===== src/rtl/reset_sequencer.sv =====
// rtl/reset_sequencer.sv - POR release synchroniser and ordered multi-domain reset sequencer (optional watchdog: RESET_SEQUENCER_WDT_EN)
module reset_sequencer #(
    parameter int NUM_DOMAINS      = 3,
    parameter int SYNC_STAGES      = 2,
    parameter int HOLD_CYCLES      = 16,
    parameter int STAGE_GAP        = 4,
    parameter int SOFT_HOLD_CYCLES = 8,
    parameter int WDT_CYCLES       = 1024
) (
    input  logic                   clk_i,
    input  logic                   rst_ni,
    input  logic                   soft_rst_req_i,
`ifdef RESET_SEQUENCER_WDT_EN
    input  logic                   wdt_kick_i,
`endif
    output logic [NUM_DOMAINS-1:0] rst_no,
    output logic                   ready_o,
    output logic                   busy_o,
    output logic [1:0]             cause_o
);

    localparam int CNT_MAX_A = (HOLD_CYCLES > STAGE_GAP) ? HOLD_CYCLES : STAGE_GAP;
    localparam int CNT_MAX   = (CNT_MAX_A > SOFT_HOLD_CYCLES) ? CNT_MAX_A : SOFT_HOLD_CYCLES;
    localparam int CNT_W     = $clog2(CNT_MAX) + 1;
    localparam int IDX_W     = (NUM_DOMAINS > 1) ? $clog2(NUM_DOMAINS) : 1;

    localparam logic [IDX_W-1:0] LAST_IDX   = IDX_W'(NUM_DOMAINS - 1);
    localparam logic [1:0]       CAUSE_POR  = 2'b00;
    localparam logic [1:0]       CAUSE_SOFT = 2'b01;
    localparam logic [1:0]       CAUSE_WDT  = 2'b10;

    // Refuse to elaborate with out-of-range parameters
    if (NUM_DOMAINS < 1 || NUM_DOMAINS > 8 || SYNC_STAGES < 2 || HOLD_CYCLES < 1 ||
        STAGE_GAP < 1 || SOFT_HOLD_CYCLES < 1 || WDT_CYCLES < 1) begin : g_bad_param
        $error("reset_sequencer: illegal parameter value");
    end

    typedef enum logic [2:0] {
        ST_IDLE,
        ST_HOLD,
        ST_RELEASE,
        ST_RUN,
        ST_SOFT_HOLD,
        ST_SOFT_RELEASE
    } state_t;

    state_t                   state_q, state_d;
    logic [SYNC_STAGES-1:0]   sync_q, sync_d;
    logic [CNT_W-1:0]         cnt_q, cnt_d;
    logic [IDX_W-1:0]         idx_q, idx_d;
    logic [NUM_DOMAINS-1:0]   rst_q, rst_d;
    logic                     ready_q, ready_d;
    logic                     busy_q, busy_d;
    logic [1:0]               cause_q, cause_d;
    logic                     step_due;
    logic                     wdt_expired;

`ifdef RESET_SEQUENCER_WDT_EN
    localparam int WDT_W = $clog2(WDT_CYCLES) + 1;

    logic [WDT_W-1:0] wdt_q, wdt_d;

    // Watchdog counts RUN cycles since the last kick; any other state clears it
    always_comb begin
        if (state_q != ST_RUN || wdt_kick_i) begin
            wdt_d = '0;
        end else if (wdt_q == WDT_W'(WDT_CYCLES)) begin
            wdt_d = wdt_q;
        end else begin
            wdt_d = wdt_q + WDT_W'(1);
        end
    end

    assign wdt_expired = (state_q == ST_RUN) && !wdt_kick_i && (wdt_q == WDT_W'(WDT_CYCLES - 1));

    // Watchdog counter register
    always_ff @(posedge clk_i or negedge rst_ni) begin
        if (!rst_ni) begin
            wdt_q <= '0;
        end else begin
            wdt_q <= wdt_d;
        end
    end
`else
    assign wdt_expired = 1'b0;
`endif

    // Next-state logic: synchroniser shift, stage counters and per-domain release
    always_comb begin
        sync_d   = {sync_q[SYNC_STAGES-2:0], 1'b1};
        state_d  = state_q;
        cnt_d    = (cnt_q == CNT_W'(CNT_MAX)) ? cnt_q : cnt_q + CNT_W'(1);
        idx_d    = idx_q;
        rst_d    = rst_q;
        ready_d  = ready_q;
        busy_d   = busy_q;
        cause_d  = cause_q;
        step_due = 1'b0;

        case (state_q)
            ST_IDLE: begin
                // Last synchroniser stage is about to capture its first 1 (E0)
                if (!sync_q[SYNC_STAGES-1] && sync_q[SYNC_STAGES-2]) begin
                    state_d = ST_HOLD;
                    cnt_d   = '0;
                    busy_d  = 1'b1;
                end
            end
            ST_HOLD: begin
                if (cnt_q == CNT_W'(HOLD_CYCLES - 1)) begin
                    rst_d[0] = 1'b1;
                    cnt_d    = '0;
                    idx_d    = IDX_W'(1);
                    if (NUM_DOMAINS == 1) begin
                        state_d = ST_RUN;
                        ready_d = 1'b1;
                        busy_d  = 1'b0;
                    end else begin
                        state_d = ST_RELEASE;
                    end
                end
            end
            ST_RELEASE, ST_SOFT_HOLD, ST_SOFT_RELEASE: begin
                if (state_q == ST_SOFT_HOLD) begin
                    step_due = (cnt_q == CNT_W'(SOFT_HOLD_CYCLES - 1));
                end else begin
                    step_due = (cnt_q == CNT_W'(STAGE_GAP - 1));
                end
                if (step_due) begin
                    for (int k = 0; k < NUM_DOMAINS; k++) begin
                        if (idx_q == IDX_W'(k)) begin
                            rst_d[k] = 1'b1;
                        end
                    end
                    cnt_d = '0;
                    if (idx_q == LAST_IDX) begin
                        state_d = ST_RUN;
                        ready_d = 1'b1;
                        busy_d  = 1'b0;
                    end else begin
                        idx_d = idx_q + IDX_W'(1);
                        if (state_q == ST_SOFT_HOLD) begin
                            state_d = ST_SOFT_RELEASE;
                        end
                    end
                end
            end
            ST_RUN: begin
                // Domain 0 survives a soft/watchdog sequence; nothing to do with one domain
                if (NUM_DOMAINS > 1 && (soft_rst_req_i || wdt_expired)) begin
                    state_d = ST_SOFT_HOLD;
                    cnt_d   = '0;
                    idx_d   = IDX_W'(1);
                    rst_d   = NUM_DOMAINS'(1);
                    ready_d = 1'b0;
                    busy_d  = 1'b1;
                    cause_d = soft_rst_req_i ? CAUSE_SOFT : CAUSE_WDT;
                end
            end
            default: begin
                state_d = ST_IDLE;
            end
        endcase
    end

    // State and output registers; POR clears everything without a clock
    always_ff @(posedge clk_i or negedge rst_ni) begin
        if (!rst_ni) begin
            sync_q  <= '0;
            state_q <= ST_IDLE;
            cnt_q   <= '0;
            idx_q   <= '0;
            rst_q   <= '0;
            ready_q <= 1'b0;
            busy_q  <= 1'b0;
            cause_q <= CAUSE_POR;
        end else begin
            sync_q  <= sync_d;
            state_q <= state_d;
            cnt_q   <= cnt_d;
            idx_q   <= idx_d;
            rst_q   <= rst_d;
            ready_q <= ready_d;
            busy_q  <= busy_d;
            cause_q <= cause_d;
        end
    end

    assign rst_no  = rst_q;
    assign ready_o = ready_q;
    assign busy_o  = busy_q;
    assign cause_o = cause_q;

endmodule


===== config.mk =====
export PLATFORM = asap7
export DESIGN_NAME = reset_sequencer
export DESIGN_NICKNAME = d
export VERILOG_FILES = /design/src/rtl/reset_sequencer.sv
export SDC_FILE = /design/constraint.sdc
export NUM_CORES = 1
export LEC_CHECK = 0
export BUFFER_PORTS_ARGS = -buffer_cell BUFx2_ASAP7_75t_R
export CORE_MARGIN = 2
export CORE_UTILIZATION = 55
export CORNER = BC
export CTS_BUF_LIST = BUFx2_ASAP7_75t_R BUFx4_ASAP7_75t_R BUFx8_ASAP7_75t_R
export DETAILED_ROUTE_END_ITERATION = 6
export HOLD_SLACK_MARGIN = 15.0
export PLACE_DENSITY = 0.79
export SLEW_MARGIN = 5
export SYNTH_ARGS = -nofsm -noshare
export SYNTH_HDL_FRONTEND = slang
export SYNTH_SLANG_ARGS = --single-unit

===== constraint.sdc =====
# times in ps, capacitances in fF
create_clock -name clk_i -period 160 [get_ports clk_i]
set_input_delay 32 -clock clk_i [delete_from_list [all_inputs] [get_ports clk_i]]
set_output_delay 32 -clock clk_i [all_outputs]
set_load 1 [all_outputs]

Word level (Yosys, flattened, before mapping)

Index checks and enable logic that the tools add are counted.
W data, S select, Z words.

$lt $le $gt $ge: 0
Add/subtract/negate cells: 2
Mux-type cells: 36
Multiply operators: 0
Divide/modulo/power cells: 0
Bitwise operators: 0
Reduce and logical (&&, ||, !) cells: 15
Equality and inequality tests: 20
Shifts and indexed selects: 0

Operators by type and width:

| operator              | count |
|---|---|
| $mux W5               | 5 |
| $mux W3               | 8 |
| $pmux W5 S4           | 1 |
| $reduce_and A5 Y1     | 4 |
| $ne A2 B2 Y1 const B  | 7 |
| $mux W1               | 12 |
| $pmux W3 S4           | 1 |
| $mux W2               | 4 |
| $reduce_and A4 Y1     | 2 |
| $eq A3 B2 Y1 const B  | 2 |
| $eq A3 B3 Y1 const B  | 2 |
| $pmux W1 S3           | 2 |
| $pmux W2 S3           | 1 |
| $reduce_bool A3 Y1    | 2 |
| $add A5 B1 Y5 const B | 1 |
| $eq A5 B2 Y1 const B  | 1 |
| $eq A5 B3 Y1 const B  | 1 |
| $eq A5 B4 Y1 const B  | 1 |
| $eq A5 B5 Y1 const B  | 1 |
| $pmux W2 S2           | 1 |
| $eq A3 B1 Y1 const B  | 1 |
| $logic_not A3 Y1      | 1 |
| $ne A3 B3 Y1 const B  | 1 |
| $reduce_or A3 Y1      | 1 |
| 10 further kinds      | 10 |

Logic and storage cells: 83
Register bits: 18
Bits in read-only memories: 0
Memory bits (writable): 0
Memories kept: 0
Bits in latches: 0

Depth between registers and ports, before layout

Gate-level depths: netlist of run 1.

Word-level depth: 5
Depth in mapped cells: 6

Worst setup path before layout of run 1

No wires, ideal clock.

Path type: register -> register
Start point: reg cnt_q[1]
End point: reg idx_q[1]
Path slack: -24.4 ps
Required time: 154.3 ps
Arrival: 178.6 ps
Cell stages (with the launch flop): 6
Clock period less this slack: 184.4 ps
Library setup time: 5.7 ps
Path buffers: 0
Path through: DFFASRHQNx1 -> OR4x1 -> OR3x1 -> OA211x2 -> OR3x1 -> AO32x1

Word-level cells in the longest chain between the ends: 5
Elaborated cells between the ends (all ways): 8

RTL lines:

| item                                                | RTL line | RTL |
|---|---|---|
| start, declared                                     | 49       | `logic [CNT_W-1:0] cnt_q, cnt_d;` |
| start signal, assigned                              | 180      | `cnt_q <= cnt_d;` |
| $eq A5 B2 Y1 / $eq A5 B3 Y1 (equally long branches) | 127, 125 |  |
| $mux W1                                             | 124      | `if (state_q == ST_SOFT_HOLD) begin` |
| $mux W1                                             | 100      | `case (state_q)` |
| $ne A2 B1 Y1 (no source line)                       | -        |  |
| $reduce_and A5 Y1 (no source line) (*)              | -        |  |
| end signal, assigned                                | 181      | `idx_q <= idx_d;` |
| end, declared                                       | 50       | `logic [IDX_W-1:0] idx_q, idx_d;` |

Mark *: on every way between the ends. The rest lies on a longest branch, timed or not. The select of a mux whose other input is x is not followed.
A chain may end at the register's enable or synchronous reset.

Worst setup path after layout of run 1

Start point: reg state_q[0]
End point: reg idx_q[1]

Word-level cells in the longest chain between the ends: 5
Elaborated cells between the ends (all ways): 15

RTL lines:

| item                               | RTL line | RTL |
|---|---|---|
| start, declared                    | 47       | `state_t state_q, state_d;` |
| start signal, assigned             | 179      | `state_q <= state_d;` |
| $eq A3 B3 Y1                       | 100, 124 |  |
| $mux W1                            | 124      |  |
| $mux W1                            | 100      |  |
| $ne A2 B1 Y1 (no source line)      | -        |  |
| $reduce_and A5 Y1 (no source line) | -        |  |

Several ways; a longest one is shown, not always the timed one. The select of a mux whose other input is x is not followed.

==> impl_metrics.yaml, run 1 <==
clocking:
  clkSinkCount: 17
  cts_root_buf: "BUFx2"
  cts_max_level: 1
  path_clk_slew_ps: 22
  cts_tree: "done"
  cts-buffers-inserted: 3
  cts_buffer_depth: 2
  clock_latency_ps: 33
grt:
  grt_pass1_wl_microns: 530
  grt_use_total: 0.0455
  grt_pass1_vias: 1211
  grt_max_degree: 13
  grt_overflow: 0
placement:
  placed_area_sq_um: 20.6
  port_buffers: 8
  gp_congestion: 0.517
  dp_hpwl_microns: 255
pwr:
  share_seq_of_total_power: 0.228
  switchingPower_uw: 481
  power_density_mw_per_mm2: 55300
  p_clk_frac: 0.070
  power_frac_comb: 0.702
  swShare: 0.401
  internal_power_uw: 718
  p_total_mw: 1.20
  irDropWorstVdd_uv: 26500
  p_leak_nw: 12.2
floorplanning:
  start_util: 0.590
  die_w_microns: 9.42
  ios: 10
  die-area_sq_um: 88.8
  die_h_microns: 9.42
  core-area_sq_um: 27.4
  rows: 19
worst_hold_path:
  hold_path_class: "in -> async"
final_layout:
  final_nets: 185
  register_area_sq_um: 6.44
  syn_to_final_growth_pct: 33.9
  layout-drive-gt1-share: 0.448
  multiInputGateArea_sq_um: 8.43
  nFillCells: 145
  diodes: 0
  design_area_sq_um: 21.7
run_status:
  violations: "setup timing"
  run_status: "finished with violations"
synthesis:
  synthFlopType: "DFFASRHQNx1"
  syn_inst: 122
  yosysWarningCount: 1
  async_flop_share: 1.00
  syn_area_sq_um: 16.2
  ys_seq_area_frac: 0.398
  ys_seq_elements: 17
  synth_cell_types: 28
  postSynthAreaPerCell_sq_um: 0.133
worst_setup_path:
  end_kind: "register"
  path_class: "reg -> reg"
  worstSetupStartpointType: "register"
  critPathArrivalTime_ps: 202
  crit_fanout: 8
  required_ps: 183
route:
  dr.first_iter.drc_count: 39
  via_per_inst: 5.92
  wire_per_inst_microns: 1.47
  vias: 1297
  routed_wl_microns: 322
  drc: 0
  firstDrtPassIters: 2
  detail-route-antenna-nets: 0
sta:
  fin_crit_ps: 179
  relSlewSlack: 0.875
  worst_slack_ps: -19.2
  setup_viol: 13
  rsz0062_at_grt: "yes"
  tightestPinTransition_ps: 39.9
  finalCritPeriodShare: 1.12
  drv_slew: 0
  hold_viol_final: 0
  fin_skew_ps: 2.71
  fmax_ghz: 5.58
run:
  maxCapViolCount: 0
-- logic make-up (layout without fill, tap and decap cells) --
kind of cell           after synthesis  in the layout  synth area share
buffers and inverters               22             64            0.0757
flip-flops                          17             17             0.398
AO/OA/AOI/OAI                       33             33             0.241
other                                2             19           0.00541
XOR/XNOR                             2              2            0.0198
AND/OR/NAND/NOR                     46             46             0.260
-- timing repair --
item / CTS / global route
resized for setup: 1 / 0
endpoints found under the hold margin: 17 / 0
setup buffers: 5 / 0
hold buffers: 4 / 0
endpoints found under the setup margin: 14 / 14
pin swaps: 5 / 5
-- area by class of cell --
| class | count | area share |
|---|---|---|
| inverter | 16 | 0.0330 |
| tie | 19 | 0.0384 |
| tap | 38 | 0.0511 |
| multi-input combinational | 81 | 0.389 |
| sequential | 17 | 0.297 |
| clock buffer | 4 | 0.0135 |
| timing repair buffer | 44 | 0.178 |
-- cell usage after synthesis, drive strengths merged (3+ instances only) --
library cell  instances  share of area
AND2                 13          0.070
AO21                  6          0.032
AOI211                3          0.032
BUF                   6          0.032
DFFASRHQN            17           0.40
INV                  16          0.043
NAND2                 9          0.049
NOR2                  8          0.043
OA21                  6          0.038
OA211                 8          0.058
OAI21                 6          0.043
OR3                   6          0.032
-- final timing paths --
path	start	endpoint	slack, ps	cells after the start
min in group clk_i	soft_rst_req_i	state_q[2]$_DFFE_PN0P_	30	4
max reg2reg	state_q[0]$_DFFE_PN0P_	idx_q[1]$_DFFE_PN0P_	-19	7
min reg2reg	sync_q[0]$_DFF_PN0_	sync_q[1]$_DFF_PN0_	37	1
max	state_q[0]$_DFFE_PN0P_	idx_q[1]$_DFFE_PN0P_	-19	7
max in group asynchronous	rst_ni	state_q[0]$_DFFE_PN0P_	93	5
min	rst_ni	busy_o$_DFFE_PN0P_	26	4
-- worst max-delay path, cell delays in order (launching register included) --
cell         delay [ps]
DFFASRHQNx1          48
BUFx6f               18
BUFx3                13
NOR2x1                6
OA211x2              21
AO221x1              28
NOR2x1               14
AO32x1               19
-- metal layers --
metal / track usage / share of wire / wire length [microns] / vias to the layer above
M7: 0 / 0 / 0 / -
M6: 0 / 0 / 0 / 0
M5: 0.00837 / 0.0093 / 3 / 0
M4: 0.0133 / 0.090 / 29 / 9
M3: 0.102 / 0.54 / 173 / 75
M2: 0.0935 / 0.36 / 116 / 702
M1: - / - / - / 511
-- cell usage in the layout, fill, tap and decap left out, types with 6 or more instances in the layout --
master and count:
NOR2x1 8, BUFx2 16, NAND2x1 9, OAI21x1 6
AO21x1 6, OA211x2 8, AND2x2 13, INVx1 15
OR3x1 6, OA21x2 6, DFFASRHQNx1 17, BUFx3 29
TIEHIx1 18
-- per-stage QoR --
step	hold slack (ps)	setup slack [ps]	instances	TNS, ps	utilization
finish	25.9	-19.2	219	-200	0.790
global route	25.3	-21.8	219	-241	0.790
CTS	25.9	-18.0	219	-181	0.790
detailed placement	37.5	-18.8	206	-175	0.752
global placement	36.8	-17.8	206	-158	0.752
floorplan	15.1	-24.1	139	-185	-
-- registers in the layout (all words and copies together), names as in the netlist --
register / cells
state_q: 3
busy_o: 1
rst_no: 3
cause_o: 1
cnt_q: 5
idx_q: 2
sync_q: 2
-- power groups by stage --
stage	Combinational [mW]	Clock, mW	Sequential (mW)
2_1_floorplan	0.570	0	0.279
3_3_place_gp	0.796	0	0.279
3_5_place_dp	0.808	0	0.280
4_1_cts	0.841	0.0857	0.273
5_1_grt	0.877	0.0905	0.276
6_report	0.841	0.0842	0.274
Note: power is estimated with default switching activity, not from simulation.
==> run 2: changes to the inputs <==
--- a/config.mk
+++ b/config.mk
@@ -7,13 +7,14 @@
 export LEC_CHECK = 0
 export BUFFER_PORTS_ARGS = -buffer_cell BUFx2_ASAP7_75t_R
 export CORE_MARGIN = 2
-export CORE_UTILIZATION = 55
+export CORE_UTILIZATION = 61
 export CORNER = BC
 export CTS_BUF_LIST = BUFx2_ASAP7_75t_R BUFx4_ASAP7_75t_R BUFx8_ASAP7_75t_R
 export DETAILED_ROUTE_END_ITERATION = 6
 export HOLD_SLACK_MARGIN = 15.0
-export PLACE_DENSITY = 0.79
+export PLACE_DENSITY = 0.83
 export SLEW_MARGIN = 5
 export SYNTH_ARGS = -nofsm -noshare
 export SYNTH_HDL_FRONTEND = slang
 export SYNTH_SLANG_ARGS = --single-unit
+export TNS_END_PERCENT = 5
==> constraint.sdc (replaced) <==
# times in ps, capacitances in fF
create_clock -name clk_i -period 220 [get_ports clk_i]
set_input_delay 44 -clock clk_i [delete_from_list [all_inputs] [get_ports clk_i]]
set_output_delay 44 -clock clk_i [all_outputs]
set_load 1 [all_outputs]
==> run 2 against run 1 <==
Against the previous run: the run now ends clean; sequential power decreased by 18%; clock skew decreased by 0.32 ps; fmax decreased by 14%; routed wire length decreased by 15%; design area decreased by 14%; count of clock-buffer cells in the layout unchanged; largest power group unchanged.
==> impl_metrics.yaml, run 2 (synthesis results as in run 1) <==
run_status:
  run_status: "finished clean"
placement:
  placed_cells: 180
  port_buffers: 8
  dp_hpwl_microns: 212
  gp_congestion: 0.505
sta:
  setup_viol: 0
  fmax_ghz: 4.78
  tightestPinTransition_ps: 61.9
  fin_skew_ps: 2.39
  hold_viol_final: 0
  fin_hold_ws_ps: 26.8
  drv_slew: 0
  relSlewSlack: 0.807
  finalCritPeriodShare: 0.950
  rsz0062_at_grt: "no"
  tns_ps: 0
  fin_crit_ps: 209
floorplanning:
  core-area_sq_um: 24.7
  die-area_sq_um: 83.7
  start_util: 0.656
  rows: 18
  die_h_microns: 9.15
  ios: 10
  die_w_microns: 9.15
worst_setup_path:
  required_ps: 240
  crit_fanout: 9
  worstSetupStartpointType: "register"
  end_kind: "register"
  path_class: "reg -> reg"
  critPathArrivalTime_ps: 229
  r2r_slack_ps: 11
route:
  vias: 1166
  firstDrtPassIters: 3
  drc: 0
  dr.first_iter.drc_count: 41
  detail-route-antenna-nets: 0
  routed_wl_microns: 274
  wire_per_inst_microns: 1.48
  via_per_inst: 6.30
final_layout:
  regMostFlops: "cnt_q"
  syn_to_final_growth_pct: 15.3
  mostFrequentLayoutCells: "TIEHIx1 (18), DFFASRHQNx1 (17), INVx1 (16)"
  layout-drive-gt1-share: 0.322
  diodes: 0
  fin_cells: 185
  layout_commonest_cell: "TIEHIx1"
  final_nets: 153
  nFillCells: 115
  largest_register_ffs: 5
grt:
  grt_max_degree: 18
  grt_use_total: 0.0405
  grt_pass1_vias: 1041
  grt_pass1_wl_microns: 458
  grt_overflow: 0
clocking:
  cts_tree: "done"
  cts-buffers-inserted: 3
  cts_max_level: 1
  clkSinkCount: 17
  path_clk_slew_ps: 21
  clock_latency_ps: 33
  cts_buffer_depth: 2
  cts_root_buf: "BUFx2"
  cts_resized: 0
run:
  maxCapViolCount: 0
pwr:
  power_density_mw_per_mm2: 38900
  p_leak_nw: 9.33
  irDropWorstVdd_uv: 15500
worst_hold_path:
  hold_path_class: "in -> async"
[run 2: metrics by stage]
stage	instance area (sq um)	total power, mW	worst slack, ps	utilization
2_1_floorplan	16.9	0.615	35.6	-
5_1_grt	18.7	0.754	6.75	0.757
3_5_place_dp	18.3	0.667	18.6	0.742
3_3_place_gp	18.3	0.662	19.0	0.742
6_report	18.7	0.726	11.0	0.757
4_1_cts	18.6	0.727	13.6	0.754
[run 2: path summary, 6_finish.rpt]
check,cells after the start,endpoint,from
worst max-delay path,5,cnt_q[0]$_DFF_PN0_,state_q[0]$_DFFE_PN0P_
worst min-delay path,2,idx_q[1]$_DFFE_PN0P_,rst_ni
worst max register to register,5,cnt_q[0]$_DFF_PN0_,state_q[0]$_DFFE_PN0P_
worst min register to register,1,sync_q[1]$_DFF_PN0_,sync_q[0]$_DFF_PN0_
max in group asynchronous,2,state_q[0]$_DFFE_PN0P_,rst_ni
min in group clk_i,1,sync_q[1]$_DFF_PN0_,sync_q[0]$_DFF_PN0_
[run 2: layer usage]
| metal | share of wire | wire length [microns] | vias up | global-route usage |
|---|---|---|---|---|
| M2 | 0.37 | 102 | 637 | 0.0831 |
| M5 | 0.036 | 10 | 0 | 0.0148 |
| M6 | 0 | 0 | 0 | 0 |
| M4 | 0.069 | 19 | 14 | 0.0104 |
| M1 | - | - | 447 | - |
| M7 | 0 | 0 | - | 0 |
| M3 | 0.52 | 142 | 68 | 0.0867 |
[run 2: repair_timing]
item | 4_1_cts | 5_1_grt
endpoints found under the setup margin | 0 | 0
endpoints found under the hold margin | 0 | 10
setup buffers | 0 | 0
hold buffers | 0 | 1
[run 2: worst max-delay path, stage by stage (launching register included)]
cell and delay [ps]:
DFFASRHQNx1 68, INVx1 31, AO21x1 25, AO21x1 26, OAI21x1 21, OA211x2 23
[run 2: where the power goes]
| part | internal, mW | switching (mW) | total (mW) |
|---|---|---|---|
| combinational | 0.216 | 0.226 | 0.442 |
| sequential | 0.170 | 0.0546 | 0.224 |
| clock | 0.0243 | 0.0358 | 0.0601 |
[run 2: area by class of cell]
type / instances / area (sq um) / share of cell area
Timing Repair Buffer: 12 / 0.919 / 0.0492
Inverter: 16 / 0.700 / 0.0375
Tie cell: 19 / 0.831 / 0.0445
Multi-Input combinational cell: 81 / 8.43 / 0.452
Sequential cell: 17 / 6.44 / 0.345
Tap cell: 36 / 1.05 / 0.0562
Clock buffer: 4 / 0.292 / 0.0156
